<file path="src/rtl/dm_access_ctrl_pkg.sv">
// Shared encodings and types for the load/store access controller.
package dm_access_ctrl_pkg;

   localparam int unsigned DATA_W = 32;
   localparam int unsigned LANE_W = 2;

   typedef enum logic [1:0] {
      SZ_BYTE = 2'b00,
      SZ_HALF = 2'b01,
      SZ_WORD = 2'b10,
      SZ_RSVD = 2'b11
   } size_e;

   typedef enum logic {
      ST_IDLE   = 1'b0,
      ST_RMW_WR = 1'b1
   } state_e;

   // Context captured in the read cycle of a sub-word store.
   typedef struct packed {
      logic [LANE_W-1:0] lane;
      size_e             size;
      logic [DATA_W-1:0] wdata;
      logic [DATA_W-1:0] old_word;
   } rmw_ctx_t;

   function automatic logic is_bad_access(input size_e size, input logic [LANE_W-1:0] lo);
      logic bad;
      bad = 1'b0;
      case (size)
         SZ_BYTE: bad = 1'b0;
         SZ_HALF: bad = lo[0];
         SZ_WORD: bad = (lo != 2'b00);
         default: bad = 1'b1;
      endcase
      return bad;
   endfunction

endpackage

</file>
<file path="src/rtl/dm_lane_align.sv">
// Byte/half lane handling: load extraction with extension, and store lane merge.
module dm_lane_align
   import dm_access_ctrl_pkg::*;
(
   input  logic [DATA_W-1:0] ld_word,
   input  logic [LANE_W-1:0] ld_lane,
   input  size_e             ld_size,
   input  logic              ld_unsigned,
   output logic [DATA_W-1:0] ld_data_c,
   input  logic [DATA_W-1:0] st_old,
   input  logic [DATA_W-1:0] st_data,
   input  logic [LANE_W-1:0] st_lane,
   input  size_e             st_size,
   output logic [DATA_W-1:0] st_word_c
);

   logic [7:0]  ld_byte;
   logic [15:0] ld_half;

   // Load path: little-endian lane select, then sign or zero extension.
   always_comb begin
      ld_data_c = ld_word;
      ld_byte   = 8'h00;
      case (ld_lane)
         2'd0:    ld_byte = ld_word[7:0];
         2'd1:    ld_byte = ld_word[15:8];
         2'd2:    ld_byte = ld_word[23:16];
         default: ld_byte = ld_word[31:24];
      endcase
      ld_half = ld_lane[1] ? ld_word[31:16] : ld_word[15:0];
      case (ld_size)
         SZ_BYTE: ld_data_c = ld_unsigned ? {24'h000000, ld_byte} : {{24{ld_byte[7]}}, ld_byte};
         SZ_HALF: ld_data_c = ld_unsigned ? {16'h0000, ld_half} : {{16{ld_half[15]}}, ld_half};
         default: ld_data_c = ld_word;
      endcase
   end

   // Store path: replace only the addressed lane(s) of the old word.
   always_comb begin
      st_word_c = st_old;
      case (st_size)
         SZ_BYTE: begin
            case (st_lane)
               2'd0:    st_word_c[7:0]   = st_data[7:0];
               2'd1:    st_word_c[15:8]  = st_data[7:0];
               2'd2:    st_word_c[23:16] = st_data[7:0];
               default: st_word_c[31:24] = st_data[7:0];
            endcase
         end
         SZ_HALF: begin
            if (st_lane[1]) st_word_c[31:16] = st_data[15:0];
            else            st_word_c[15:0]  = st_data[15:0];
         end
         default: st_word_c = st_data;
      endcase
   end

endmodule

</file>
<file path="src/rtl/dm_access_ctrl.sv">
// Load/store access controller: word-only data memory, sub-word stores via read-modify-write.
module dm_access_ctrl
   import dm_access_ctrl_pkg::*;
#(
   parameter int unsigned ADDR_HI = 11
) (
   input  logic                 clk,
   input  logic                 rst,
   input  logic                 req_valid,
   input  logic                 req_wr,
   input  logic [1:0]           req_size,
   input  logic                 req_unsigned,
   input  logic [31:0]          req_addr,
   input  logic [31:0]          req_wdata,
   output logic [31:0]          rdata,
   output logic                 stall,
   output logic                 addr_err,
   output logic [ADDR_HI-2:0]   dm_addr,
   output logic [31:0]          dm_wdata,
   output logic                 dm_wr,
   output logic                 dm_rd,
   input  logic [31:0]          dm_rdata
);

   localparam int unsigned IDX_W = ADDR_HI - 1;

   state_e            state_q, state_d;
   logic [IDX_W-1:0]  idx_q, idx_d;
   rmw_ctx_t          ctx_q, ctx_d;

   size_e             req_size_e;
   logic [IDX_W-1:0]  req_idx;
   logic [DATA_W-1:0] ld_data_c;
   logic [DATA_W-1:0] st_word_c;
   logic              unused_addr_hi;

   assign req_size_e     = size_e'(req_size);
   assign req_idx        = req_addr[ADDR_HI:2];
   assign unused_addr_hi = ^req_addr[31:ADDR_HI+1];

   // Load extraction follows the live request; the store merge sees only latched context.
   dm_lane_align u_lane_align (
      .ld_word     (dm_rdata),
      .ld_lane     (req_addr[1:0]),
      .ld_size     (req_size_e),
      .ld_unsigned (req_unsigned),
      .ld_data_c   (ld_data_c),
      .st_old      (ctx_q.old_word),
      .st_data     (ctx_q.wdata),
      .st_lane     (ctx_q.lane),
      .st_size     (ctx_q.size),
      .st_word_c   (st_word_c)
   );

   always_ff @(posedge clk or posedge rst) begin
      if (rst) begin
         state_q <= ST_IDLE;
         idx_q   <= '0;
         ctx_q   <= '0;
      end else begin
         state_q <= state_d;
         idx_q   <= idx_d;
         ctx_q   <= ctx_d;
      end
   end

   // Next state and memory-side outputs; everything quiet while reset is held.
   always_comb begin
      state_d  = state_q;
      idx_d    = idx_q;
      ctx_d    = ctx_q;
      rdata    = '0;
      stall    = 1'b0;
      addr_err = 1'b0;
      dm_addr  = '0;
      dm_wdata = '0;
      dm_wr    = 1'b0;
      dm_rd    = 1'b0;
      if (!rst) begin
         case (state_q)
            ST_IDLE: begin
               if (req_valid) begin
                  if (is_bad_access(req_size_e, req_addr[1:0])) begin
                     addr_err = 1'b1;
                  end else if (!req_wr) begin
                     dm_rd   = 1'b1;
                     dm_addr = req_idx;
                     rdata   = ld_data_c;
                  end else if (req_size_e == SZ_WORD) begin
                     dm_wr    = 1'b1;
                     dm_addr  = req_idx;
                     dm_wdata = req_wdata;
                  end else begin
                     dm_rd   = 1'b1;
                     dm_addr = req_idx;
                     stall   = 1'b1;
                     state_d = ST_RMW_WR;
                     idx_d   = req_idx;
                     ctx_d   = '{lane: req_addr[1:0], size: req_size_e,
                                 wdata: req_wdata, old_word: dm_rdata};
                  end
               end
            end
            ST_RMW_WR: begin
               dm_wr    = 1'b1;
               dm_addr  = idx_q;
               dm_wdata = st_word_c;
               state_d  = ST_IDLE;
            end
            default: state_d = ST_IDLE;
         endcase
      end
   end

endmodule

</file>
<file path="config.mk">
export PLATFORM = asap7
export DESIGN_NAME = dm_access_ctrl
export DESIGN_NICKNAME = d
export VERILOG_FILES = /design/src/rtl/dm_access_ctrl_pkg.sv /design/src/rtl/dm_lane_align.sv /design/src/rtl/dm_access_ctrl.sv
export SDC_FILE = /design/constraint.sdc
export NUM_CORES = 1
export LEC_CHECK = 0
export BUFFER_PORTS_ARGS = -buffer_cell BUFx2_ASAP7_75t_R
export CAP_MARGIN = 5
export CORE_UTILIZATION = 45
export CORNER = TC
export DETAILED_ROUTE_END_ITERATION = 12
export PLACE_DENSITY = 0.74
export REMOVE_ABC_BUFFERS = 1
export SYNTH_ARGS = -nofsm -noshare
export SYNTH_HDL_FRONTEND = slang
export SYNTH_HIERARCHICAL = 1
export SYNTH_MINIMUM_KEEP_SIZE = 0
export SYNTH_SLANG_ARGS = --single-unit
</file>
<file path="constraint.sdc">
# times in ps, capacitances in fF
create_clock -name clk -period 590 [get_ports clk]
set_input_delay 29.5 -clock clk [delete_from_list [all_inputs] [get_ports clk]]
set_output_delay 29.5 -clock clk [all_outputs]
set_load 2 [all_outputs]
</file>
Word level (Yosys, flattened, before mapping)
Index checks and enable logic that the tools add are counted.
{ "classes": {"n_bitwise": 4, "mux": 53, "eq_ne": 7, "n_reduce_logical": 7} }
{ "op_table": {"columns": ["op", "count"], "rows": [
  ["32-bit two-way mux", 12],
  ["32-bit one-hot mux with 2 select lines", 3],
  ["16-bit two-way mux", 3],
  ["8-bit two-way mux", 4],
  ["10-bit two-way mux", 3],
  ["8-bit one-hot mux with 3 select lines", 1],
  ["1-bit two-way mux", 23],
  ["10-bit one-hot mux with 2 select lines", 1],
  ["2-bit by 1-bit == test with 1-bit output, second input constant", 4],
  ["2-bit zero test", 4],
  ["2-bit == test, second input constant", 3],
  ["6-bit AND reduction", 1],
  ["1-bit NOT", 4],
  ["1-bit one-hot mux with 2 select lines", 2],
  ["1-bit one-hot mux with 3 select lines", 1],
  ["3-bit OR reduction", 1],
  ["2-bit nonzero test", 1]
]} }
{ "word_totals": {"register_bits": 79, "output_inout_bits": 78, "elab_cells": 77} }

Logic depth before layout (Yosys ltp)
Gate-level depths: netlist of run 1.
{ "depth": {"ltp_word": 9, "mapped_depth": 8, "depth_no_buf": 7} }

By module
Netlist of run 1, hierarchy kept.
{ "by_module_without_submodules": {"columns": ["mod", "instances", "cells_each", "seq_area_each_um2", "area_each_um2"], "rows": [
  ["dm_access_ctrl", 1, 517, 29.947, 66.004],
  ["dm_lane_align", 1, 208, 0.000, 21.710]
]} }

Least setup slack after synthesis of run 1
No wires, ideal clock.
{ "synth_path": {"path_kind": "input to output", "start": "input port rst", "end": "output port dm_wdata[22]", "arrival_time_ps": 254.8, "path_buffers": 1, "path_stages": 3, "slack_ps": 305.7, "required_time_ps": 560.5, "cell_sequence": "INVx1 -> BUFx2 -> OA21x2"} }
{ "synth_between": {"elab_chain_cells": 1} }
{ "synth_lines": {"columns": ["element", "line", "rtl"], "rows": [
  ["from (decl)", "dm_access_ctrl.sv:8", "input logic rst,"],
  ["32-bit two-way mux", "dm_access_ctrl.sv:79", "if (!rst) begin"],
  ["to (decl)", "dm_access_ctrl.sv:19", "output logic [31:0] dm_wdata,"]
]} }
Every way passes these cells.

Final worst setup path of run 1
{ "layout_path": {"start": "register ctx_q[65] in the netlist's numbering", "end": "output port dm_wdata[29]"} }
{ "layout_between": {"elab_chain_cells": 4} }
{ "layout_lines": {"columns": ["element", "line", "rtl"], "rows": [
  ["from (decl)", "dm_access_ctrl.sv:29", "rmw_ctx_t ctx_q, ctx_d;"],
  ["from (signal assigned)", "dm_access_ctrl.sv:63", "ctx_q <= ctx_d;"],
  ["2-bit by 1-bit == test with 1-bit output / 2-bit zero test (equally long branches)", "dm_lane_align.sv:41", "case (st_size)"],
  ["32-bit one-hot mux with 2 select lines *", "dm_lane_align.sv:41", null],
  ["via st_word_c[29]", "dm_access_ctrl.sv:34", "logic [DATA_W-1:0] st_word_c;"],
  ["32-bit one-hot mux with 2 select lines *", "dm_access_ctrl.sv:80", "case (state_q)"],
  ["32-bit two-way mux *", "dm_access_ctrl.sv:79", null]
]} }
The timed path passes the listed nets; every way through them passes the cells marked *.

==> results of run 1 <==
[per-layer routing]
layer,vias up,global-route usage (%),share of wire [%]
M1,3052,-,-
M5,0,2.778,3.2
M3,618,20.76,48
M4,82,3.478,13
M2,4349,25.54,36
M6,0,0,0
M7,-,0,0
[worst max path at each step]
stage	cells after the start	end	from	slack (ps)
after floorplan	5	state_q	state_q	-501
after global placement	5	dm_wdata[20]	req_size[1]	210
after detailed placement	5	dm_wdata[20]	req_size[1]	206
after CTS	9	dm_wdata[25]	ctx_q[65]	143
after global routing	9	dm_wdata[29]	ctx_q[65]	127
final	9	dm_wdata[29]	ctx_q[65]	140
[repair_timing]
item | in CTS | in global routing
endpoints found under the setup margin | 0 | 0
hold buffers | 75 | 12
hold endpoints to repair | 75 | 12
[worst max-delay path: stages (launching register included)]
cell and delay (ps):
DFFASRHQNx1 59, INVx1 11, BUFx3 38, INVx1 59, AND3x1 48, AO222x2 49, AO21x1 23, AND2x2 19
OA21x2 23, BUFx2 23
[cell type report]
type | count | share of cell area [%]
inverter | 99 | 4.048
multi-input combinational | 480 | 44.03
tie | 79 | 3.156
clock buffer | 12 | 1.252
tap | 102 | 2.716
sequential | 79 | 27.35
timing repair buffer | 255 | 17.14
clock inverter | 4 | 0.3063
[flip-flops by register name, indices dropped and copies added, names as in the netlist]
name,flops
ctx_q,68
idx_q,10
state_q,1
[through the flow]
stage	hold slack [ps]	setup WS (ps)	TNS [ps]	area, sq um
floorplan	37.51	-501.2	-42781	86.02
global placement	57.82	209.5	0	101.4
detailed placement	58.05	205.7	0	101.4
CTS	1.315	143.4	0	108.6
global route	0.1173	127.0	0	109.5
finish	2.293	139.7	0	109.5
[cell families after synthesis]
group / after synthesis / synth area share, %
simple gates: 154 / 15.49
other cells: 1 / 0.04987
buf+inv: 165 / 10.84
flops: 79 / 34.14
compound gates: 326 / 39.48
[cells in the final DEF (no fill, tap or decap), types with 5 or more instances in the layout]
cell type    instances
BUFx3                7
AO22x1              19
NAND2x1             10
OR3x1                7
DFFASRHQNx1         79
TIEHIx1             79
OA211x2              6
INVx1               96
AO221x1              6
OR2x2                6
OA21x2             129
NOR2x1               5
AND3x1              79
AO222x2             25
AO21x1             122
AO32x1              14
BUFx4                9
AND2x2              44
BUFx2              248
[power by group through the flow]
stage / clock network [mW] / logic (mW) / registers, mW
after floorplan: 0 / 0.238 / 0.223
after global routing: 0.108 / 0.313 / 0.221
after global placement: 0 / 0.285 / 0.223
after CTS: 0.104 / 0.296 / 0.219
after detailed placement: 0 / 0.287 / 0.224
final: 0.102 / 0.299 / 0.219
==> results.md, run 1 <==
* Outcome: finished, final reports clean
* TritonCTS clock tree: built
* PD cells at ~5700 nW/um^2
* Final Power at slightly above 600 uW
* Number of H-tree levels at 3
* Pleak at 84.49 nW
* Drc violations at 0
* Final non-filler cell total at 1110
* Avg WL per Cell at 2.078 um
* Clk network pwr share at approximately 17%
* Synth area leader: DFFASRHQNx1
* Worst-path clk slew at 27 ps
* Die Height at 15.96 um
* Final net count at 1106
* Via total after detailed routing at a little over 8000
* Clock sinks at ~80
* Post-synth top cells: OA21x2, AO21x1, INVx1
* P_int at about 410 uW
* Post-synthesis async set-or-reset flop share at 100.0%
* Sequential-to-total area share from yosys stat at around a third
* Die X at 15.96 um
* Vias in the first global route at ~7400
* Flop2flop setup slack at 270 ps
* CTS Buffer Depth at 2
* Area used by multi-input combinational logic at a little under 50 sq um
* Comb power frac at between 40 and 50%
* Dpl cells at approximately 1000
* Synth Warn # at 33
* Core ar. at 191.8 sq um
* Pin count of the biggest net entering global routing at roughly 120
* Row cnt at about 50
* Starting Density at 45.72%
* Worst vdd ir at 2228 uV
* Buffers on Ports at 160
* Clock skew at between 3 and 4 ps
* Root Driver: BUFx4
* DRT Pass-1 Iters at 4
* Maxcap violations at 0
* Sequential share of power at 35.3%
* WL M4 at slightly above 300 um
* RD Place Congestion at approximately 0.57
* Sequential standard cell area at around 30 sq um
* Layout Area Growth over Synthesis at 24.83%
* Fill cells at 1052
* WL M3 at ~1100 um
* Drt total wl at between 2000 and 2500 um
* Most frequent cell after synthesis: OA21x2
* Post-DRT Antenna Nets at 0
* Post-CTS Repair Setup Buffers at 0
* Worst Hold Path EP: ctx_q[54]
* Top cells by area, synth: DFFASRHQNx1, OA21x2, AO21x1, AND3x1, AO222x2
* # diodes at 0
* Clock Latency Late Sink at around 64 ps
* Setup CP Type: flip-flop to output pin
* Post-Syn Area per Cell at between 0.1 and 0.15 sq um
* Min-Delay Path Class: primary input to flip-flop
* CP max FO at 21
* Number of setup violations in the final report at 0
* Startpoint types: flip-flop
* HPWL Detailed at between 1500 and 2000 um
* Core Util, Final at about 57%
* Worst r2r src: state_q
* CTS Buf Count at 9
* Drt first-iter violations at ~240
* Die area at 254.8 sq um
* Vias/cell at 7.298
* Post-Syn Instances at 725
* Wl on M2 at between 800 and 900 um
* Critical hold path startpoint: req_wdata[22]
* Hold Path Stages at 3
* Psw at approximately 210 uW
* RSZ-0062 raised after global routing: no
* I/O pin cnt at 181
* Reg2Reg Depth at 5
* Critical Path End Type: output pin
* Post-cts repair resize count at 0
* Slew headroom at 22.08%
* Mapped Area at about 90 sq um
* Fmax achieved at ~2.2 GHz
* Final Hold Fails at 0
* Crit path DAT at 421 ps
* GRT Total Usage at a little over a tenth
* Layout cell share with drive strength beyond 1 at between 40% and 50%
* Primary FF master, synth: DFFASRHQNx1
* Gr ovfl total at 0
* First-pass GRT wire length at roughly 3700 um
* Data required, critical path at between 500 and 600 ps
* Yosys cell types at 28
* Final Max Tran Viols at 0
* RR Endpoint: idx_q[5]
* Switching power share of the total at approximately 33%
* Synth Register Bits at 79
* Worst Max-Slew Pin Slew at between 200 and 250 ps
* Synth top area share at about 34%
* Final Cycle Share at between 70% and 80%
* Final min period at around 450 ps
No activity file was read; power rests on OpenSTA's default activity.
==> inputs of run 2 (changes only) <==
--- a/config.mk
+++ b/config.mk
@@ -10,7 +10,7 @@
 export CORE_UTILIZATION = 45
 export CORNER = TC
 export DETAILED_ROUTE_END_ITERATION = 12
-export PLACE_DENSITY = 0.74
+export PLACE_DENSITY = 0.76
 export REMOVE_ABC_BUFFERS = 1
 export SYNTH_ARGS = -nofsm -noshare
 export SYNTH_HDL_FRONTEND = slang
==> constraint.sdc (replaced) <==
# times in ps, capacitances in fF
create_clock -name clk -period 392 [get_ports clk]
set_input_delay 19.6 -clock clk [delete_from_list [all_inputs] [get_ports clk]]
set_output_delay 19.6 -clock clk [all_outputs]
set_load 2 [all_outputs]
==> run 2 against run 1 <==
Effect of this change:
- clock skew decreased by 0.15 ps
- global-route usage increased by 0.55 points
- critical path type unchanged
- die area unchanged
==> results.md, run 2 (synthesis gave the netlist of run 1 again) <==
* TritonCTS clock tree: built
* Setup CP Type: flip-flop to output pin
* Pleak at 90.87 nW (+7.5%)
* Root Driver: BUFx4
* Gr ovfl total at 0 (unchanged)
* Slew headroom at 38.33% (+16 points)
* Buffers on Ports at 160 (unchanged)
* Vias/cell at 7.288 (-0.15%)
* GRT Total Usage at 11.28% (+0.55 points)
* Most flops, register: ctx_q
* Pin count of the biggest net entering global routing at 78 (-36%)
* Post-DRT Antenna Nets at 0 (unchanged)
* Worst Max-Slew Pin Slew at 197.3 ps (-52.02 ps)
* Most common cell after layout, fill and taps aside: BUFx2
* Drc violations at 0 (unchanged)
* Final Max Tran Viols at 0 (unchanged)
* Hold WS at 2.447 ps (+0.1541 ps)
* Row cnt at 51 (unchanged)
* Avg WL per Cell at 2.065 um (-0.63%)
* Commonest non-fill, non-tap cells in the layout: BUFx2, OA21x2, AO21x1
* Largest register FFs at 68 (unchanged)
* Crit path DAT at 358 ps (-63 ps)
* Worst-path clk slew at 22 ps (-5 ps)
* Die X at 15.96 um (unchanged)
* Die Height at 15.96 um (unchanged)
* Number of H-tree levels at 3 (unchanged)
* Layout Area Growth over Synthesis at 31.18%
* Setup WS post-layout at 14.40 ps (-125.3 ps)
* Maxcap violations at 0 (unchanged)
* CTS Buffer Depth at 2 (unchanged)
* Number of setup violations in the final report at 0 (unchanged)
* Setup Total Neg Slack at 0 ps (unchanged)
* Largest registers: ctx_q x68, idx_q x10, state_q x1
* Final Power at 946.2 uW (+53%)
* CP max FO at 9 (-57%)
* Final non-filler cell total at 1179 (+6.2%)
* Worst vdd ir at 2833 uV (+27%)
* Post-Place Worst Slack at 67.22 ps (-138.5 ps)
* Via total after detailed routing at 8592 (+6.1%)
* Min-Delay Path Class: primary input to flip-flop
* Final Cycle Share at roughly 96%
* DRT Pass-1 Iters at 4 (unchanged)
* Die area at 254.8 sq um (unchanged)
* Final Hold Fails at 0 (unchanged)
* Fmax achieved at 2.648 GHz
* Layout cell share with drive strength beyond 1 at 52.09% (+3.9 points)
* Core Util, Final at 59.98% (+2.9 points)
* Clock skew at 3.670 ps (-0.1495 ps)
* Drt first-iter violations at 274 (+14%)
* Startpoint types: flip-flop
* RD Place Congestion at 0.5646 (-0.69%)
* Drt total wl at 2435 um (+5.5%)
* Vias in the first global route at 7677 (+3.7%)
* # diodes at 0 (unchanged)
* Fill cells at 1061 (+0.86%)
* Clock Latency Late Sink at 63 ps (about the same)
* HPWL Detailed at 1605 um (+3.8%)
* Final net count at 1177 (+6.4%)
* Outcome: finished, final reports clean
* Final min period at between 300 and 400 ps
* Data required, critical path at 372 ps (-188 ps)
* Critical Path End Type: output pin
* Starting Density at 45.72% (unchanged)
* Placed Area at 102.3 sq um (+0.83%)
* PD cells at 8224 nW/um^2 (+45%)
* First-pass GRT wire length at 3833 um (+4.1%)
* RSZ-0062 raised after global routing: no
* CTS Buf Count at 9 (unchanged)
* Clock sinks at 79 (unchanged)
* I/O pin cnt at 181 (unchanged)
* Core ar. at 191.8 sq um (unchanged)
* Final Instance Area at 115.1 sq um (+5.1%)
* Dpl cells at 1014 (+0.70%)
run 2: cell count changes in the layout (fill, tap and decap cells not counted), moves of 2 or more:
cell / previous run / this run
INVx4: 3 / 0
AND3x1: 79 / 77
INVx1: 96 / 93
AND3x2: 0 / 2
BUFx6f: 1 / 6
BUFx2: 248 / 312
INVx2: 1 / 4
BUFx3: 7 / 11
run 2: repair_timing:
item,CTS,global route
endpoints found under the hold margin,95,0
setup endpoints to repair,22,27
cloned,0,0
setup buffers,2,0
hold buffers,149,0
gates resized for setup,2,7
run 2: final timing paths:
| check | slack [ps] | end | cells past startpoint | startpoint |
|---|---|---|---|---|
| worst max-delay path | 14 | dm_wdata[5] | 8 | ctx_q[64] |
| worst min-delay path | 2 | ctx_q[29] | 3 | dm_rdata[29] |
| worst max register to register | 125 | ctx_q[62] | 5 | state_q |
| worst min register to register | 82 | idx_q[8] | 3 | idx_q[8] |
| max in group asynchronous | 279 | ctx_q[30] | 4 | rst |
| min in group asynchronous | 4 | ctx_q[18] | 3 | rst |
run 2: routing by layer:
metal | part of all wire (%) | vias up | track usage, % | routed length [um]
M1 | - | 3192 | - | -
M2 | 37 | 4653 | 26.38 | 891
M3 | 48 | 664 | 22.53 | 1178
M4 | 12 | 83 | 3.009 | 287
M5 | 3.2 | 0 | 3.155 | 77
M6 | 0 | 0 | 0 | 0
M7 | 0 | - | 0 | 0
run 2: worst max-delay path, cell delays in order, from the launching register on:
cell and delay (ps):
DFFASRHQNx1 58, INVx1 34, INVx1 22, AO21x1 51, NAND2x2 39, AO21x1 27
AND2x2 21, OA21x2 21, BUFx2 21
run 2: final cells by class:
class                      instances  area [sq um]  area share, %
timing repair buffer             326         24.36          21.17
sequential                        79         29.95          26.03
clock buffer                      14         1.545          1.343
multi-input combinational        480         48.30          41.98
inverter                          99         4.476          3.890
tap                              102         2.974          2.585
tie                               79         3.455          3.003
run 2: power by group:
part / switching, mW / leakage (nW) / total (mW) / internal (mW)
Clock: 0.0794 / 1.89 / 0.149 / 0.0701
Sequential: 0.0187 / 14.5 / 0.329 / 0.311
Combinational: 0.213 / 74.5 / 0.467 / 0.254
==> inputs of run 3 (changes only) <==
--- a/config.mk
+++ b/config.mk
@@ -5,12 +5,13 @@
 export SDC_FILE = /design/constraint.sdc
 export NUM_CORES = 1
 export LEC_CHECK = 0
+export ABC_AREA = 1
 export BUFFER_PORTS_ARGS = -buffer_cell BUFx2_ASAP7_75t_R
 export CAP_MARGIN = 5
 export CORE_UTILIZATION = 45
 export CORNER = TC
 export DETAILED_ROUTE_END_ITERATION = 12
-export PLACE_DENSITY = 0.76
+export PLACE_DENSITY = 0.71
 export REMOVE_ABC_BUFFERS = 1
 export SYNTH_ARGS = -nofsm -noshare
 export SYNTH_HDL_FRONTEND = slang
==> constraint.sdc (replaced) <==
# times in ps, capacitances in fF
create_clock -name clk -period 470 [get_ports clk]
set_input_delay 23.5 -clock clk [delete_from_list [all_inputs] [get_ports clk]]
set_output_delay 23.5 -clock clk [all_outputs]
set_load 2 [all_outputs]
==> run 3 against run 2 <==
Effect of this change:
- wire length is 14% higher
- combinational power is 17% higher
- register-to-register slack better by 45 ps
- global-route usage is 1.5 points lower
- count of clock-buffer cells in the layout is 4 lower
==> results.md, run 3 <==
* Outcome: finished, final reports clean
* Pin count of the biggest net entering global routing at 80 (+2.6%)
* Post-Place Worst Slack at 71.72 ps (+4.504 ps)
* Commonest non-fill, non-tap cells in the layout: BUFx2, INVx1, NOR2x1
* Pleak at 99.03 nW (+9.0%)
* RSZ-0062 raised after global routing: no
* Die X at 18.53 um (+16%)
* Crit-path leading delay family: simple AND/OR/NAND/NOR gates
* Data required, critical path at 447 ps (+74 ps)
* Post-synthesis async set-or-reset flop share at 100.0% (unchanged)
* Number of H-tree levels at 3 (unchanged)
* Synth top area share at 24.35% (-9.8 points)
* Most frequent cell after synthesis: INVx1
* First-pass GRT wire length at 4486 um (+17%)
* Die Height at 18.53 um (+16%)
* PD cells at 6489 nW/um^2 (-21%)
* Startpoint types: flip-flop
* TritonCTS clock tree: built
* Die area at 343.5 sq um (+35%)
* Root Driver: BUFx4
* Setup WS post-layout at 25.41 ps (+11.01 ps)
* I/O pin cnt at 181 (unchanged)
* Maxcap violations at 0 (unchanged)
* Min-Delay Path Class: primary input to flip-flop
* Layout Area Growth over Synthesis at 20.58%
* Vias/cell at 6.612 (-9.3%)
* Drc violations at 0 (unchanged)
* Drt first-iter violations at 197 (-28%)
* Primary FF master, synth: DFFASRHQNx1
* Setup CP Type: flip-flop to output pin
* Drt total wl at 2764 um (+14%)
* Clock sinks at 79 (unchanged)
* Sequential-to-total area share from yosys stat at 24.35% (-9.8 points)
* Buffers on Ports at 160 (unchanged)
* # diodes at 0 (unchanged)
* Final non-filler cell total at 1465 (+24%)
* Layout cell share with drive strength beyond 1 at 30.19% (-22 points)
* CTS Buffer Depth at 2 (unchanged)
* Largest registers: ctx_q x68, idx_q x10, state_q x1
* Worst Max-Slew Pin Slew at 236.1 ps (+38.81 ps)
* Avg WL per Cell at 1.887 um (-8.6%)
* Yosys cell types at 35 (+25%)
* Final Cycle Share at 94.59%
* Final min period at between 400 and 500 ps
* Crit-path slowest cell: DFFASRHQNx1
* Post-CTS Repair Setup Buffers at 0 (-2)
* Core ar. at 266.8 sq um (+39%)
* Most common cell after layout, fill and taps aside: BUFx2
* Most flops, register: ctx_q
* CP peak stage delay at 67 ps (+9 ps)
* Post-Syn Area per Cell at 0.1226 sq um (+1.4%)
* Fill cells at 1412 (+33%)
* GRT Total Usage at 9.787% (-1.5 points)
* Clock skew at 3.541 ps (-0.1284 ps)
* Synth Register Bits at 79 (unchanged)
* Post-Syn Instances at 1003 (+38%)
* HPWL Detailed at 2011 um (+25%)
* CTS Buf Count at 9 (unchanged)
* Final Max Tran Viols at 0 (unchanged)
* CP Cell Sequence: INVx1, INVx1, NAND2x1, NOR2x2, AOI21x1, OA21x2, NAND2x1, NOR2x1, AO21x1, NOR3x1, BUFx2
* Slew headroom at 26.21% (-12 points)
* Top cells by area, synth: DFFASRHQNx1, NOR3x1, AOI21x1, NOR2x1, NAND2x1
* Starting Density at 46.10% (+0.38 points)
* Via total after detailed routing at 9686 (+13%)
* Fmax achieved at between 2 and 2.5 GHz
* Critical Path End Type: output pin
* Synth area leader: DFFASRHQNx1
* Final Hold Fails at 0 (unchanged)
* Post-DRT Antenna Nets at 0 (unchanged)
* Count of buffer and inverter cells on the critical path at 3 (unchanged)
* Mapped Area at 123.0 sq um (+40%)
* RD Place Congestion at 0.5812 (+2.9%)
* Largest register FFs at 68 (unchanged)
* Dpl cells at 1304 (+29%)
* Worst-path clk slew at 28 ps (+6 ps)
* Row cnt at 60 (+18%)
* Clock Latency Late Sink at 65 ps (+2 ps)
* Synth Warn # at 33 (unchanged)
* Worst vdd ir at 2911 uV (+2.7%)
* Number of setup violations in the final report at 0 (unchanged)
* CP max FO at 16 (+7)
* DRT Pass-1 Iters at 4 (unchanged)
* Crit path DAT at 421 ps (+63 ps)
* Post-synth top cells: INVx1, NOR2x1, NOR3x1
* Vias in the first global route at 9205 (+20%)
* Gr ovfl total at 0 (unchanged)
* Final net count at 1443 (+23%)
==> run 3: layout make-up <==
type	instances	area (sq um)	share of cell area, %
repair buffers	327	24.63	16.60
flip-flops and latches	79	29.95	20.19
tie cells	79	3.455	2.330
clock buffers	10	1.094	0.7372
well taps	120	3.499	2.359
multi-input cells	681	77.49	52.25
clock inverters	6	0.8602	0.5800
inverters	163	7.348	4.954
==> run 3: repair_timing <==
action | CTS | global route
endpoints found under the setup margin | 13 | 0
hold buffers | 144 | 1
endpoints found under the hold margin | 76 | 1
gates resized for setup | 1 | 0
==> run 3: worst reg2reg max path, stage by stage (launching register included) <==
cell and delay, ps:
DFFASRHQNx1 74, NAND2x1 18, NOR2x1 20, INVx1 18
NOR2x1 27, BUFx3 65, AOI21x1 46, NOR2x2 15
==> run 3: worst paths after layout <==
path / startpoint / end / slack [ps] / depth (start not counted)
max: ctx_q[65] / dm_wdata[30] / 25 / 11
min: dm_rdata[9] / ctx_q[9] / 0.4 / 4
max reg2reg: state_q / ctx_q[40] / 171 / 7
min reg2reg: ctx_q[65] / ctx_q[65] / 59 / 1
max in group asynchronous: rst / ctx_q[48] / 379 / 4
min in group asynchronous: rst / state_q / 40 / 4
==> run 3: report_power, final <==
| part | leakage [nW] | total [mW] | internal (mW) | switching (mW) |
|---|---|---|---|---|
| registers | 14.3 | 0.283 | 0.266 | 0.0173 |
| clock network | 2.13 | 0.132 | 0.0501 | 0.0821 |
| logic | 82.6 | 0.547 | 0.197 | 0.350 |
==> run 3: layer usage <==
layer | routed length, um | track usage [%]
M2 | 1103 | 23.58
M3 | 1310 | 19.30
M4 | 247 | 2.137
M5 | 103 | 2.782
M6 | 0 | 0
M7 | 0 | 0
==> run 3: per-stage QoR <==
stage	TNS (ps)	power (mW)	hold WS (ps)	utilization, %	area, sq um
after floorplan	-48117	0.7255	31.54	-	118.2
after global placement	0	0.8091	53.09	50.87	135.7
after detailed placement	0	0.8144	53.04	50.87	135.7
after CTS	0	0.9631	0.04909	55.56	148.2
after global routing	0	1.001	0.07438	55.59	148.3
final	0	0.9624	0.4078	55.59	148.3
==> run 3: logic make-up (layout without fill, tap and decap cells) <==
family                    count (synthesis)  in the layout  synth area share (%)
buffers and inverters                   242            506                 12.67
AOI/OAI and AO/OA                       240            240                 21.54
other                                     1             79               0.03556
DFF                                      79             79                 24.35
xor gates and xnor gates                  2              2                0.2726
and+or+nand+nor                         439            439                 41.14
